`config.mk`:
```
export PLATFORM = asap7
export DESIGN_NAME = rst_boot_sequencer
export DESIGN_NICKNAME = d
export VERILOG_FILES = /design/src/rtl/rst_boot_sequencer.sv
export SDC_FILE = /design/constraint.sdc
export NUM_CORES = 1
export LEC_CHECK = 0
export BUFFER_PORTS_ARGS = -buffer_cell BUFx2_ASAP7_75t_R
export CAP_MARGIN = 10
export CORE_AREA = 1 1 12.3 12.5
export CORNER = WC
export DETAILED_ROUTE_END_ITERATION = 8
export DIE_AREA = 0 0 13.3 13.5
export GPL_TIMING_DRIVEN = 0
export MAX_ROUTING_LAYER = M5
export SETUP_SLACK_MARGIN = 50.0
export SLEW_MARGIN = 20
export SYNTH_ARGS = -nofsm -noshare
export SYNTH_HDL_FRONTEND = slang
export SYNTH_SLANG_ARGS = --single-unit
export TNS_END_PERCENT = 20
```
`constraint.sdc`:
```
# times in ps, capacitances in fF
create_clock -name clk -period 460 [get_ports clk]
set_clock_uncertainty 10 [all_clocks]
set_input_delay 92 -clock clk [delete_from_list [all_inputs] [get_ports clk]]
set_output_delay 92 -clock clk [all_outputs]
set_load 5 [all_outputs]
```
`src/rtl/rst_boot_sequencer.sv`:
```
`default_nettype none
// ============================================================================
// Module   : rst_boot_sequencer
// Purpose  : Consumer end of the user-button reset path. A system-reset
//            request produces a fixed-width reset pulse to the user logic
//            tree. A boot request blinks a warning LED for a set time. It then
//            pulses PROGRAMN low to reboot into the bootloader, and parks the
//            design in reset until rst_n is asserted.
//
// Ports    : clk          in   system clock
//            rst_n        in   asynchronous reset, active low
//            sys_rst_req  in   system reset request (synchronous to clk)
//            boot_req     in   bootloader reboot request (synchronous to clk)
//            sys_rst_out  out  reset to user logic, SYS_RESET_LOGIC_LEVEL
//                              when asserted
//            prog_n       out  PROGRAMN drive, active low
//            warn_led     out  reboot warning LED, active high
//            busy         out  high whenever the sequencer is not idle
//
// Options  : RST_SEQ_CANCEL_EN - when defined, releasing boot_req during the
//            warning phase aborts the reboot and returns to idle. When it is
//            undefined, the reboot is committed once the warning starts.
//
// Revision : 1.0 - initial release
// ============================================================================
module rst_boot_sequencer #(
    parameter int CLK_FREQUENCY          = 48000000,
    parameter int SYS_RESET_LOGIC_LEVEL  = 1,
    parameter int BOOT_RESET_LOGIC_LEVEL = 1,
    parameter int SYS_RST_HOLD_CLKS      = 16,
    parameter int BOOT_WARN_MS           = 500,
    parameter int BLINK_HALF_MS          = 50,
    parameter int PROG_PULSE_CLKS        = 64
) (
    input  logic clk,
    input  logic rst_n,
    input  logic sys_rst_req,
    input  logic boot_req,
    output logic sys_rst_out,
    output logic prog_n,
    output logic warn_led,
    output logic busy
);

    // ------------------------------------------------------------------------
    // Derived durations and the shared counter width
    // ------------------------------------------------------------------------
    localparam int c_WARN_CLKS  = CLK_FREQUENCY / 1000 * BOOT_WARN_MS;
    localparam int c_BLINK_CLKS = CLK_FREQUENCY / 1000 * BLINK_HALF_MS;

    localparam int c_MAX_AB  = (c_WARN_CLKS > c_BLINK_CLKS) ? c_WARN_CLKS : c_BLINK_CLKS;
    localparam int c_MAX_CD  = (SYS_RST_HOLD_CLKS > PROG_PULSE_CLKS) ?
                               SYS_RST_HOLD_CLKS : PROG_PULSE_CLKS;
    localparam int c_CNT_MAX = (c_MAX_AB > c_MAX_CD) ? c_MAX_AB : c_MAX_CD;
    // The extra bit gives headroom so the next blink point
    // (at most WARN_CLKS-1 + BLINK_CLKS) always fits without wrapping.
    localparam int c_CNT_W   = $clog2(c_CNT_MAX) + 1;

    localparam logic [c_CNT_W-1:0] c_CNT_ONE   = c_CNT_W'(1);
    localparam logic [c_CNT_W-1:0] c_SYS_LAST  = c_CNT_W'(SYS_RST_HOLD_CLKS - 1);
    localparam logic [c_CNT_W-1:0] c_WARN_LAST = c_CNT_W'(c_WARN_CLKS - 1);
    localparam logic [c_CNT_W-1:0] c_PROG_LAST = c_CNT_W'(PROG_PULSE_CLKS - 1);
    localparam logic [c_CNT_W-1:0] c_BLINK_STEP = c_CNT_W'(c_BLINK_CLKS);

    localparam logic c_SYS_ACT    = (SYS_RESET_LOGIC_LEVEL != 0);
    localparam logic c_SYS_INACT  = ~c_SYS_ACT;
    localparam logic c_BOOT_ACT   = (BOOT_RESET_LOGIC_LEVEL != 0);
    localparam logic c_BOOT_INACT = ~c_BOOT_ACT;

    // ------------------------------------------------------------------------
    // State encoding
    // ------------------------------------------------------------------------
    typedef enum logic [2:0] {
        ST_IDLE     = 3'd0,
        ST_SYS_HOLD = 3'd1,
        ST_WARN     = 3'd2,
        ST_PROG     = 3'd3,
        ST_HALT     = 3'd4
    } state_t;

    state_t               state_q, state_d;
    logic [c_CNT_W-1:0]   cnt_q, cnt_d;
    // Counter value at which warn_led next toggles while in WARN
    logic [c_CNT_W-1:0]   blink_at_q, blink_at_d;
    logic                 sys_prev_q;
    logic                 boot_prev_q;
    logic                 sys_rst_out_q;
    logic                 prog_n_q;
    logic                 warn_led_q;
    logic                 busy_q;

    logic                 sys_edge;
    logic                 boot_edge;
`ifdef RST_SEQ_CANCEL_EN
    logic                 boot_active;
`endif

    // ------------------------------------------------------------------------
    // Request edge detection. The prev registers reset to the inactive
    // level, so a request already asserted at reset release is seen as an
    // edge on the first clock. A held level never re-triggers.
    // ------------------------------------------------------------------------
    always_comb begin
        sys_edge  = (sys_rst_req == c_SYS_ACT)  && (sys_prev_q  != c_SYS_ACT);
        boot_edge = (boot_req    == c_BOOT_ACT) && (boot_prev_q != c_BOOT_ACT);
`ifdef RST_SEQ_CANCEL_EN
        boot_active = (boot_req == c_BOOT_ACT);
`endif
    end

    // ------------------------------------------------------------------------
    // Next-state logic
    // ------------------------------------------------------------------------
    always_comb begin
        state_d    = state_q;
        cnt_d      = cnt_q;
        blink_at_d = blink_at_q;

        case (state_q)
            ST_IDLE: begin
                cnt_d = '0;
                // A boot edge wins over a sys edge on the same clock
                if (boot_edge) begin
                    state_d    = ST_WARN;
                    blink_at_d = c_BLINK_STEP;
                end else if (sys_edge) begin
                    state_d = ST_SYS_HOLD;
                end
            end

            ST_SYS_HOLD: begin
                // New sys edges are ignored here, so the hold is never extended
                if (boot_edge) begin
                    state_d    = ST_WARN;
                    cnt_d      = '0;
                    blink_at_d = c_BLINK_STEP;
                end else if (cnt_q == c_SYS_LAST) begin
                    state_d = ST_IDLE;
                    cnt_d   = '0;
                end else begin
                    cnt_d = cnt_q + c_CNT_ONE;
                end
            end

            ST_WARN: begin
`ifdef RST_SEQ_CANCEL_EN
                if (!boot_active) begin
                    state_d = ST_IDLE;
                    cnt_d   = '0;
                end else
`endif
                if (cnt_q == c_WARN_LAST) begin
                    state_d = ST_PROG;
                    cnt_d   = '0;
                end else begin
                    cnt_d = cnt_q + c_CNT_ONE;
                    if (cnt_q == blink_at_q) begin
                        blink_at_d = blink_at_q + c_BLINK_STEP;
                    end
                end
            end

            ST_PROG: begin
                if (cnt_q == c_PROG_LAST) begin
                    state_d = ST_HALT;
                    cnt_d   = '0;
                end else begin
                    cnt_d = cnt_q + c_CNT_ONE;
                end
            end

            ST_HALT: begin
                // Terminal: only rst_n leaves this state
            end

            default: begin
                state_d = ST_IDLE;
                cnt_d   = '0;
            end
        endcase
    end

    // ------------------------------------------------------------------------
    // State, counter and registered Moore outputs. The outputs decode the
    // current state register, so they follow the state by one clock. Every
    // dwell time is therefore reproduced exactly on the pins.
    // ------------------------------------------------------------------------
    always_ff @(posedge clk or negedge rst_n) begin
        if (!rst_n) begin
            state_q       <= ST_IDLE;
            cnt_q         <= '0;
            blink_at_q    <= '0;
            sys_prev_q    <= c_SYS_INACT;
            boot_prev_q   <= c_BOOT_INACT;
            sys_rst_out_q <= c_SYS_INACT;
            prog_n_q      <= 1'b1;
            warn_led_q    <= 1'b0;
            busy_q        <= 1'b0;
        end else begin
            state_q     <= state_d;
            cnt_q       <= cnt_d;
            blink_at_q  <= blink_at_d;
            sys_prev_q  <= sys_rst_req;
            boot_prev_q <= boot_req;

            case (state_q)
                ST_IDLE: begin
                    sys_rst_out_q <= c_SYS_INACT;
                    prog_n_q      <= 1'b1;
                    warn_led_q    <= 1'b0;
                    busy_q        <= 1'b0;
                end
                ST_SYS_HOLD: begin
                    sys_rst_out_q <= c_SYS_ACT;
                    prog_n_q      <= 1'b1;
                    warn_led_q    <= 1'b0;
                    busy_q        <= 1'b1;
                end
                ST_WARN: begin
                    sys_rst_out_q <= c_SYS_INACT;
                    prog_n_q      <= 1'b1;
                    busy_q        <= 1'b1;
                    // LED starts lit and flips each time the counter reaches
                    // the next half-period boundary
                    if (cnt_q == '0) begin
                        warn_led_q <= 1'b1;
                    end else if (cnt_q == blink_at_q) begin
                        warn_led_q <= ~warn_led_q;
                    end
                end
                ST_PROG: begin
                    sys_rst_out_q <= c_SYS_ACT;
                    prog_n_q      <= 1'b0;
                    warn_led_q    <= 1'b1;
                    busy_q        <= 1'b1;
                end
                ST_HALT: begin
                    sys_rst_out_q <= c_SYS_ACT;
                    prog_n_q      <= 1'b1;
                    warn_led_q    <= 1'b1;
                    busy_q        <= 1'b1;
                end
                default: begin
                    sys_rst_out_q <= c_SYS_INACT;
                    prog_n_q      <= 1'b1;
                    warn_led_q    <= 1'b0;
                    busy_q        <= 1'b0;
                end
            endcase
        end
    end

    assign sys_rst_out = sys_rst_out_q;
    assign prog_n      = prog_n_q;
    assign warn_led    = warn_led_q;
    assign busy        = busy_q;

endmodule
`default_nettype wire

```
==> metrics.json, run 1 <==
{
  "outcome": {"value": "complete, but fails checks"},
  "violations": {"value": "setup timing"},
  "dpl_worst_slack": {"value": -82.8, "unit": "ps"},
  "clkSlewWorstSetupHoldPaths": {"value": 45, "unit": "ps"},
  "min_period": {"value": 511, "unit": "ps"},
  "hp-class": {"value": "input pin to async pin"},
  "netlist_instances": {"value": 343},
  "critical_path.top_delay_family": {"value": "compound AO/OA/AOI/OAI gates"},
  "synth.yosys.warnings": {"value": 1},
  "core_area": {"value": 127, "unit": "um2"},
  "vias": {"value": 3676},
  "netlist_top_cells_count": {"value": "DFFASRHQNx1_ASAP7_75t_R, NAND2x1_ASAP7_75t_R, AND3x1_ASAP7_75t_R, AND4x1_ASAP7_75t_R, INVx1_ASAP7_75t_R"},
  "cts_max_level": {"value": 2},
  "post-synth-top-area-fraction": {"value": 40.2, "unit": "%"},
  "boundaryPins": {"value": 8},
  "average_cell_area_after_synthesis": {"value": 0.146, "unit": "um2"},
  "synth.cell_area": {"value": 50.0, "unit": "um2"},
  "layout.core_utilization": {"value": 47.8, "unit": "%"},
  "fill_cells": {"value": 669},
  "slew_viol_final": {"value": 0},
  "critical_path.slowest_cell": {"value": "DFFASRHQNx1_ASAP7_75t_R"},
  "critical_path.endpoint_type": {"value": "register"},
  "crit_required": {"value": 502, "unit": "ps"},
  "design.final.nets": {"value": 458},
  "tightest_slew": {"value": 107, "unit": "ps"},
  "die_w": {"value": 13.3, "unit": "um"},
  "clk_latency": {"value": 87, "unit": "ps"},
  "total_leakage_power": {"value": 846, "unit": "nW"},
  "ys_async_sr_fraction": {"value": 100, "unit": "%"},
  "final_antenna_net_count": {"value": 0},
  "timing.final.crit_share": {"value": 111, "unit": "%"},
  "initial_core_utilization": {"value": 39.2, "unit": "%"},
  "report.final.setup_viol": {"value": 41},
  "buffer_ports.inserted": {"value": 7},
  "dp_hpwl": {"value": 705, "unit": "um"},
  "clock-root-buffer": {"value": "BUFx4_ASAP7_75t_R"},
  "drive_above_1_share": {"value": 38.7, "unit": "%"},
  "grt_pass1_vias": {"value": 3354},
  "flow.area_growth_from_synthesis": {"value": 21.8, "unit": "%"},
  "max_clock_freq": {"value": 1.96, "unit": "GHz"},
  "synth-seq-area-share": {"value": 40.2, "unit": "%"},
  "yosysTopAreaCell": {"value": "DFFASRHQNx1_ASAP7_75t_R"},
  "gr-total-overflow": {"value": 0},
  "report.final.hold_viol_count": {"value": 0},
  "drt_drc_violations_left": {"value": 0},
  "cp_max_fanout": {"value": 7},
  "max-cap-violations": {"value": 0},
  "startpoint_type": {"value": "register"},
  "grt_setup_unrepaired": {"value": "yes"},
  "std_cell_rows": {"value": 42},
  "hold-worst-slack": {"value": 7.13, "unit": "ps"},
  "grt_start_max_net_pins": {"value": 25},
  "power_per_cell_area": {"value": 2200, "unit": "mW/mm2"},
  "report.power.total": {"value": 134, "unit": "uW"},
  "final_critical_path_setup_slack": {"value": -51.2, "unit": "ps"},
  "yosys_most_used_dff": {"value": "DFFASRHQNx1_ASAP7_75t_R"},
  "synth_area_leaders": {"value": "DFFASRHQNx1_ASAP7_75t_R, XNOR2x2_ASAP7_75t_R, NAND2x1_ASAP7_75t_R, AND4x1_ASAP7_75t_R, AND3x1_ASAP7_75t_R"},
  "antenna_diode_count": {"value": 0},
  "yosys_cell_types": {"value": 40},
  "totalWireLength": {"value": 1.00, "unit": "mm"},
  "instances_no_fill": {"value": 539},
  "numPlacedInstances": {"value": 488},
  "grt.total_usage": {"value": 9.07, "unit": "%"},
  "gp_routability_congestion": {"value": 0.567},
  "timing.setup.critical_path_class": {"value": "register to register"},
  "die_y": {"value": 13.5, "unit": "um"},
  "max-clock-path-buffers": {"value": 2},
  "drt_pass1_iterations": {"value": 4},
  "wire_per_inst": {"value": 1.86, "unit": "um"},
  "drt-vias-per-instance": {"value": 6.82},
  "critical_path_buf_inv_count": {"value": 3},
  "worst_ir_drop_vdd": {"value": 1.71, "unit": "mV"},
  "timing.slew.headroom": {"value": 66.5, "unit": "%"},
  "cts_inserted_buffers": {"value": 5},
  "cp_slowest_stage_delay": {"value": 101, "unit": "ps"},
  "synth.most_common_cell": {"value": "DFFASRHQNx1_ASAP7_75t_R"},
  "postSynthRegisterBits": {"value": 53},
  "die_footprint": {"value": 180, "unit": "um2"},
  "cts_tree": {"value": "built"},
  "tritoncts_num_sinks": {"value": 53},
  "path_cells": {"value": "BUFx6f -> OR4x1 -> OR4x1 -> OA31x2 -> OA211x2 -> BUFx12f -> BUFx12f -> OA21x2 -> OAI22x1"},
  "cp.arrival": {"value": 553, "unit": "ps"},
  "grt_first_pass_wirelength": {"value": 1.62, "unit": "mm"},
  "drt-initial-drc-count": {"value": 57}
}
==> placed cells by master (no fill, tap or decap), types with 14 or more instances in the layout <==
cell,netlist,final
AND4x1_ASAP7_75t_R,22,21
XNOR2x2_ASAP7_75t_R,21,21
BUFx3_ASAP7_75t_R,2,15
NAND2x1_ASAP7_75t_R,28,28
OA21x2_ASAP7_75t_R,14,14
OAI21x1_ASAP7_75t_R,15,15
TIEHIx1_ASAP7_75t_R,1,53
OR3x1_ASAP7_75t_R,18,18
DFFASRHQNx1_ASAP7_75t_R,53,53
INVx1_ASAP7_75t_R,22,21
BUFx2_ASAP7_75t_R,15,41
AND3x1_ASAP7_75t_R,22,22
==> worst reg2reg max path, stage by stage, from the launching register on <==
cell	delay [ps]
DFFASRHQNx1_ASAP7_75t_R	101
BUFx6f_ASAP7_75t_R	36
OR4x1_ASAP7_75t_R	50
OR4x1_ASAP7_75t_R	67
OA31x2_ASAP7_75t_R	42
OA211x2_ASAP7_75t_R	58
BUFx12f_ASAP7_75t_R	36
BUFx12f_ASAP7_75t_R	30
OA21x2_ASAP7_75t_R	27
OAI22x1_ASAP7_75t_R	20
==> worst paths after layout <==
kind                       slack [ps]      startpoint        endpoint  depth (start not counted)
min reg2reg                       101  blink_at_q[11]  blink_at_q[11]                          1
max                               -51       cnt_q[12]  blink_at_q[23]                          9
min in group clk                   18     sys_rst_req      sys_prev_q                          2
max reg2reg                       -51       cnt_q[12]  blink_at_q[23]                          9
min                                 7           rst_n  blink_at_q[16]                          2
max in group asynchronous         345           rst_n          prog_n                          3
==> sequential cells by signal, summed over array words and instances, names as in the netlist <==
register and cells:
cnt_q 26, prog_n 1, busy 1, boot_prev_q 1, sys_rst_out 1, blink_at_q 18
state_q 3, sys_prev_q 1, warn_led 1
==> timing repair <==
action                                  4_1_cts  5_1_grt
resized for setup                            17        8
pin swaps                                    37        8
cloned                                        2        1
setup buffers                                34        3
endpoints found under the setup margin       47       48
endpoints found under the hold margin         8        0
hold buffers                                  3        0
==> per-stage QoR <==
| step | TNS (ps) | cell area, um2 |
|---|---|---|
| after CTS | -1191 | 60.3 |
| after detailed placement | -2296 | 55.9 |
| after global placement | -2246 | 55.3 |
| final | -1294 | 60.9 |
| after global routing | -1660 | 60.9 |
| after floorplan | -885 | 52.3 |
==> routing by layer <==
layer | vias to the layer above | wire, um | share of wire [%] | global-route usage [%]
M6 | 0 | 0 | 0 | -
M3 | 140 | 521 | 52 | 14.9
M4 | 10 | 49 | 4.9 | 1.24
M5 | 0 | 13 | 1.3 | 1.37
M2 | 2157 | 418 | 42 | 16.2
M7 | - | 0 | 0 | -
M1 | 1369 | - | - | -
==> layout make-up <==
class	instances	area, um2	area share, %
Tie cell	53	2.32	3.81
Timing Repair Buffer	52	4.91	8.07
Multi-Input combinational cell	245	26.7	43.8
Buffer	22	2.60	4.26
Tap cell	84	2.45	4.02
Inverter	22	0.991	1.63
Sequential cell	53	20.1	33.0
Clock buffer	7	0.758	1.25
Clock inverter	1	0.0729	0.120
==> logic make-up after synthesis <==
group                  Yosys count  share of synthesized area (%)
other                            1                         0.0875
AND/OR/NAND/NOR                148                           28.1
buffers and inverters           44                           6.62
XOR/XNOR                        27                           8.66
flip-flops                      53                           40.2
AO/OA/AOI/OAI                   70                           16.3
==> where the power goes <==
| group | internal, mW | switching [mW] | leakage [nW] |
|---|---|---|---|
| Sequential | 0.0690 | 0.0000555 | 118 |
| Clock | 0.0236 | 0.0336 | 13.6 |
| Combinational | 0.00169 | 0.00493 | 714 |
| Total | 0.0942 | 0.0385 | 846 |
No activity file was read; power rests on OpenSTA's default activity.
==> inputs of run 2 (changes only) <==
--- a/config.mk
+++ b/config.mk
@@ -5,15 +5,15 @@
 export SDC_FILE = /design/constraint.sdc
 export NUM_CORES = 1
 export LEC_CHECK = 0
-export BUFFER_PORTS_ARGS = -buffer_cell BUFx2_ASAP7_75t_R
 export CAP_MARGIN = 10
 export CORE_AREA = 1 1 12.3 12.5
 export CORNER = WC
 export DETAILED_ROUTE_END_ITERATION = 8
 export DIE_AREA = 0 0 13.3 13.5
+export DONT_BUFFER_PORTS = 1
 export GPL_TIMING_DRIVEN = 0
 export MAX_ROUTING_LAYER = M5
-export SETUP_SLACK_MARGIN = 50.0
+export SETUP_SLACK_MARGIN = 20.0
 export SLEW_MARGIN = 20
 export SYNTH_ARGS = -nofsm -noshare
 export SYNTH_HDL_FRONTEND = slang
==> run 2 against run 1 <==
Die area is the same. Combinational power shrank 15%. Sequential cell count unchanged. Worst hold slack improved by 8.6 ps. The flow still finishes with violations (setup timing). Routed wire length is 0.70% lower. Highest routed layer unchanged.
==> metrics.json, run 2 (synthesis gave the netlist of run 1 again) <==
{
  "outcome": {"value": "complete, but fails checks"},
  "violations": {"value": "setup timing"},
  "timing.slew.headroom": {"value": 63.6, "unit": "%"},
  "numPlacedInstances": {"value": 479},
  "drt-initial-drc-count": {"value": 85},
  "critical_path.endpoint_type": {"value": "register"},
  "largest-register": {"value": "cnt_q"},
  "gr-total-overflow": {"value": 0},
  "total_leakage_power": {"value": 818, "unit": "nW"},
  "worst_ir_drop_vdd": {"value": 1.59, "unit": "mV"},
  "antenna_diode_count": {"value": 0},
  "max_clock_freq": {"value": 1.96, "unit": "GHz"},
  "dr.max_layer_used": {"value": "M5"},
  "final_critical_path_setup_slack": {"value": -49.1, "unit": "ps"},
  "largest_registers": {"value": "cnt_q (26), blink_at_q (18), state_q (3)"},
  "drt_pass1_iterations": {"value": 4},
  "flow.area_growth_from_synthesis": {"value": 19.5, "unit": "%"},
  "grt_setup_unrepaired": {"value": "yes"},
  "grt.total_usage": {"value": 9.14, "unit": "%"},
  "die_y": {"value": 13.5, "unit": "um"},
  "tritoncts_num_sinks": {"value": 53},
  "detailroute.wirelength.m4": {"value": 47, "unit": "um"},
  "largest_register_ffs": {"value": 26},
  "crit_required": {"value": 506, "unit": "ps"},
  "clkSlewWorstSetupHoldPaths": {"value": 45, "unit": "ps"},
  "final_cell_mix": {"value": "DFFASRHQNx1_ASAP7_75t_R, TIEHIx1_ASAP7_75t_R, BUFx2_ASAP7_75t_R"},
  "clock-root-buffer": {"value": "BUFx4_ASAP7_75t_R"},
  "timing.setup.critical_path_class": {"value": "register to register"},
  "gp_routability_congestion": {"value": 0.598},
  "startpoint_type": {"value": "register"},
  "power_per_cell_area": {"value": 2340, "unit": "mW/mm2"},
  "cts_inserted_buffers": {"value": 5},
  "cp.arrival": {"value": 555, "unit": "ps"},
  "max-clock-path-buffers": {"value": 2},
  "die_footprint": {"value": 180, "unit": "um2"},
  "drt_drc_violations_left": {"value": 0},
  "cts_max_level": {"value": 2},
  "cts_tree": {"value": "built"},
  "buffer_ports.inserted": {"value": 0},
  "instances_no_fill": {"value": 531},
  "die_w": {"value": 13.3, "unit": "um"},
  "vias": {"value": 3509},
  "wire_per_inst": {"value": 1.87, "unit": "um"},
  "timing.final.crit_share": {"value": 111, "unit": "%"},
  "grt_pass1_vias": {"value": 3258},
  "min_period": {"value": 509, "unit": "ps"},
  "drive_above_1_share": {"value": 37.4, "unit": "%"},
  "tightest_slew": {"value": 116, "unit": "ps"},
  "clk_latency": {"value": 87, "unit": "ps"},
  "multiInputGateArea": {"value": 26.6, "unit": "um2"},
  "slew_viol_final": {"value": 0},
  "grt_first_pass_wirelength": {"value": 1.62, "unit": "mm"},
  "boundaryPins": {"value": 8},
  "report.final.hold_viol_count": {"value": 0},
  "layout.core_utilization": {"value": 46.9, "unit": "%"},
  "hp-class": {"value": "input pin to register"},
  "detailroute.wirelength.m3": {"value": 513, "unit": "um"},
  "max-cap-violations": {"value": 0},
  "totalWireLength": {"value": 995, "unit": "um"},
  "cp_max_fanout": {"value": 7},
  "ff_latch_area": {"value": 20.1, "unit": "um2"},
  "drt-vias-per-instance": {"value": 6.61},
  "grt_start_max_net_pins": {"value": 54},
  "final_antenna_net_count": {"value": 0},
  "std_cell_rows": {"value": 42},
  "fill_cells": {"value": 675},
  "initial_core_utilization": {"value": 39.2, "unit": "%"},
  "dpl_worst_slack": {"value": -79.8, "unit": "ps"},
  "core_area": {"value": 127, "unit": "um2"},
  "report.final.setup_viol": {"value": 41},
  "design.final.nets": {"value": 450},
  "dp_hpwl": {"value": 675, "unit": "um"},
  "drt-m2-wl": {"value": 417, "unit": "um"}
}
run 2: changes by cell type in the layout (fill, tap and decap cells not counted), sizes merged:
cell,delta
BUF,-7
INV,-1
run 2: cell type report:
class / count / area share [%]
Timing Repair Buffer: 44 / 6.32
Tap cell: 84 / 4.10
Buffer: 22 / 4.32
Clock buffer: 8 / 1.66
Tie cell: 53 / 3.88
Sequential cell: 53 / 33.6
Multi-Input combinational cell: 245 / 44.4
Inverter: 22 / 1.64
run 2: worst paths after layout:
path | endpoint | cells past startpoint | startpoint | slack, ps
setup / recovery | blink_at_q[11] | 9 | cnt_q[9] | -49
hold / removal | boot_prev_q | 2 | boot_req | 16
setup reg to reg | blink_at_q[11] | 9 | cnt_q[9] | -49
hold reg to reg | blink_at_q[14] | 1 | blink_at_q[14] | 98
max in group asynchronous | prog_n | 2 | rst_n | 350
min in group asynchronous | blink_at_q[25] | 2 | rst_n | 25
run 2: worst max-delay path, cell delays in order, from the launching register on:
cell,delay [ps]
DFFASRHQNx1_ASAP7_75t_R,113
BUFx3_ASAP7_75t_R,44
XNOR2x2_ASAP7_75t_R,43
AND4x1_ASAP7_75t_R,55
AO31x2_ASAP7_75t_R,36
OA211x2_ASAP7_75t_R,50
BUFx12f_ASAP7_75t_R,34
BUFx4_ASAP7_75t_R,47
OAI21x1_ASAP7_75t_R,22
AOI21x1_ASAP7_75t_R,20
run 2: through the flow:
| stage | hold slack (ps) | setup TNS (ps) | total power [mW] | cell area (um2) |
|---|---|---|---|---|
| after floorplan | 39.2 | -885 | 0.0746 | 52.3 |
| after detailed placement | 51.1 | -2247 | 0.0746 | 54.8 |
| after global placement | 50.4 | -2179 | 0.0746 | 54.8 |
| after global routing | 10.6 | -1724 | 0.145 | 59.7 |
| after CTS | 3.09 | -1232 | 0.142 | 59.6 |
| final | 15.7 | -1349 | 0.140 | 59.7 |
run 2: report_power, final:
| part | switching (mW) | total (mW) | internal [mW] |
|---|---|---|---|
| Combinational | 0.00470 | 0.00621 | 0.000827 |
| Clock | 0.0329 | 0.0642 | 0.0313 |
| Sequential | 0.0000595 | 0.0692 | 0.0690 |
run 2: per-layer routing:
metal | up-vias | track usage, %
M1 | 1353 | -
M2 | 2017 | 16.5
M3 | 125 | 14.5
M4 | 14 | 1.43
M5 | 0 | 1.72
M6 | 0 | -
M7 | - | -
run 2: timing repair:
action	CTS	global route
hold endpoints to repair	55	1
gates cloned	3	0
setup buffers	34	1
hold buffers	5	1
pin swaps	27	6
setup endpoints to repair	47	46
==> inputs of run 3 (changes only) <==
--- a/config.mk
+++ b/config.mk
@@ -8,6 +8,8 @@
 export CAP_MARGIN = 10
 export CORE_AREA = 1 1 12.3 12.5
 export CORNER = WC
+export CTS_BUF_LIST = BUFx16f_ASAP7_75t_R
+export CTS_CLUSTER_DIAMETER = 5
 export DETAILED_ROUTE_END_ITERATION = 8
 export DIE_AREA = 0 0 13.3 13.5
 export DONT_BUFFER_PORTS = 1
==> run 3 against run 2 <==
The run still ends with setup timing unresolved. Non-clock buffer count shrank 1. Sequential power rose by 1%. Sequential share of layout area shrank 0.34 points. Setup slack better by 7.3 ps. Clock-buffer cell count down 3. Critical path depth stayed put. Core utilization increased by 0.48 points. Cell count is 0.19% lower. Critical endpoint is now blink_at_q[23]. Largest cell class unchanged. Largest power group is now clock.
==> metrics.json, run 3 (synthesis gave the netlist of run 1 again) <==
{
  "worst_ir_drop_vdd": {"value": 2.84, "unit": "mV"},
  "cts_tree": {"value": "built"},
  "die_footprint": {"value": 180, "unit": "um2"},
  "power_per_cell_area": {"value": 2890, "unit": "mW/mm2"},
  "grt.total_usage": {"value": 9.21, "unit": "%"},
  "detailroute.wirelength.m4": {"value": 57, "unit": "um"},
  "largest_register_ffs": {"value": 26},
  "violations": {"value": "setup timing"},
  "grt_pass1_vias": {"value": 3255},
  "timing.final.crit_share": {"value": 109, "unit": "%"},
  "max-clock-path-buffers": {"value": 2},
  "gp_routability_congestion": {"value": 0.598},
  "cp_slowest_stage_delay": {"value": 85, "unit": "ps"},
  "tritoncts_num_sinks": {"value": 53},
  "report.final.setup_viol": {"value": 41},
  "drt_pass1_iterations": {"value": 4},
  "totalWireLength": {"value": 1.01, "unit": "mm"},
  "timing.slew.headroom": {"value": 65.3, "unit": "%"},
  "core_area": {"value": 127, "unit": "um2"},
  "cp_max_fanout": {"value": 7},
  "slew_viol_final": {"value": 0},
  "timing.rr.start": {"value": "cnt_q[21]"},
  "critical_path_buf_inv_count": {"value": 3},
  "vias": {"value": 3548},
  "tightest_slew": {"value": 111, "unit": "ps"},
  "grt_start_max_net_pins": {"value": 54},
  "clkSlewWorstSetupHoldPaths": {"value": 17, "unit": "ps"},
  "crit_required": {"value": 471, "unit": "ps"},
  "outcome": {"value": "complete, but fails checks"},
  "fin_tns_setup": {"value": -1156, "unit": "ps"},
  "critical_path.endpoint_type": {"value": "register"},
  "hp-class": {"value": "input pin to register"},
  "final_cell_mix": {"value": "DFFASRHQNx1_ASAP7_75t_R, TIEHIx1_ASAP7_75t_R, BUFx2_ASAP7_75t_R"},
  "crit_start": {"value": "cnt_q[21]"},
  "detailroute.wirelength.m3": {"value": 507, "unit": "um"},
  "hold-worst-slack": {"value": 26.6, "unit": "ps"},
  "critical_path.top_delay_family": {"value": "compound AO/OA/AOI/OAI gates"},
  "initial_core_utilization": {"value": 39.2, "unit": "%"},
  "critical_path.slowest_cell": {"value": "DFFASRHQNx1_ASAP7_75t_R"},
  "max_clock_freq": {"value": 1.99, "unit": "GHz"},
  "gr-total-overflow": {"value": 0},
  "cts_max_level": {"value": 2},
  "total_leakage_power": {"value": 833, "unit": "nW"},
  "timing.setup.critical_path_class": {"value": "register to register"},
  "design.final.nets": {"value": 449},
  "grt_first_pass_wirelength": {"value": 1.64, "unit": "mm"},
  "flow.area_growth_from_synthesis": {"value": 20.7, "unit": "%"},
  "worst_hold_startpoint": {"value": "boot_req"},
  "max-cap-violations": {"value": 0},
  "startpoint_type": {"value": "register"},
  "drt-vias-per-instance": {"value": 6.69},
  "layout.core_utilization": {"value": 47.4, "unit": "%"},
  "largest-register": {"value": "cnt_q"},
  "placement.cell_area": {"value": 54.8, "unit": "um2"},
  "min_period": {"value": 502, "unit": "ps"},
  "boundaryPins": {"value": 8},
  "antenna_diode_count": {"value": 0},
  "dpl_worst_slack": {"value": -79.8, "unit": "ps"},
  "report.final.hold_viol_count": {"value": 0},
  "largest_registers": {"value": "cnt_q (26), blink_at_q (18), state_q (3)"},
  "clock-root-buffer": {"value": "BUFx16f_ASAP7_75t_R"},
  "wire_per_inst": {"value": 1.90, "unit": "um"},
  "final_critical_path_setup_slack": {"value": -41.8, "unit": "ps"},
  "final_antenna_net_count": {"value": 0},
  "std_cell_rows": {"value": 42},
  "drt-m2-wl": {"value": 423, "unit": "um"},
  "drive_above_1_share": {"value": 37.0, "unit": "%"},
  "drt_drc_violations_left": {"value": 0},
  "die_w": {"value": 13.3, "unit": "um"},
  "path_cells": {"value": "BUFx3 -> OR4x1 -> OR4x1 -> OA31x2 -> OA211x2 -> BUFx12f -> BUFx12f -> OA21x2 -> OAI22x1"},
  "finalInstanceArea": {"value": 60.3, "unit": "um2"},
  "grt_setup_unrepaired": {"value": "yes"},
  "drt-initial-drc-count": {"value": 56},
  "buffer_ports.inserted": {"value": 0},
  "dp_hpwl": {"value": 675, "unit": "um"},
  "cts_inserted_buffers": {"value": 5},
  "die_y": {"value": 13.5, "unit": "um"},
  "cp.arrival": {"value": 513, "unit": "ps"},
  "clk_latency": {"value": 58, "unit": "ps"}
}
==> run 3: cell count changes in the layout (fill, tap and decap cells not counted), sizes merged <==
cell  delta
BUF      -4
INV      +3
==> run 3: final timing paths <==
kind | cells after the start | endpoint | slack [ps]
setup reg to reg | 9 | blink_at_q[23] | -42
setup / recovery | 9 | blink_at_q[23] | -42
max in group asynchronous | 1 | prog_n | 339
hold / removal | 1 | boot_prev_q | 27
min in group asynchronous | 1 | blink_at_q[22] | 39
hold reg to reg | 1 | blink_at_q[14] | 98
==> run 3: metal layers <==
layer	GRT usage, %	part of all wire, %
M2	17.0	42
M3	14.5	50
M4	1.35	5.7
M5	1.49	1.8
M6	-	0
M7	-	0
==> run 3: layout make-up <==
class	count	area [um2]
buffer	22	2.58
clock buffer	5	1.60
clock inverter	3	0.160
fill	676	67.0
inverter	22	0.977
multi-input combinational	245	26.6
sequential	53	20.1
tap	84	2.45
tie	53	2.32
timing repair buffer	43	3.62
==> run 3: power by group <==
| group | switching (mW) | total, mW | internal [mW] |
|---|---|---|---|
| sequential | 0.0000589 | 0.0702 | 0.0700 |
| combinational | 0.00462 | 0.00587 | 0.000578 |
| clock | 0.0387 | 0.0986 | 0.0598 |
==> run 3: metrics by stage <==
stage | total power, mW | instances
floorplan | 0.0746 | 395
global placement | 0.0746 | 479
detailed placement | 0.0746 | 479
CTS | 0.177 | 529
global route | 0.181 | 530
finish | 0.175 | 530
==> run 3: what timing repair did <==
action	CTS	global route
hold buffers	3	0
setup buffers	36	1
gates cloned	3	0
pin swaps	26	6
setup endpoints to repair	46	46
hold endpoints to repair	55	0
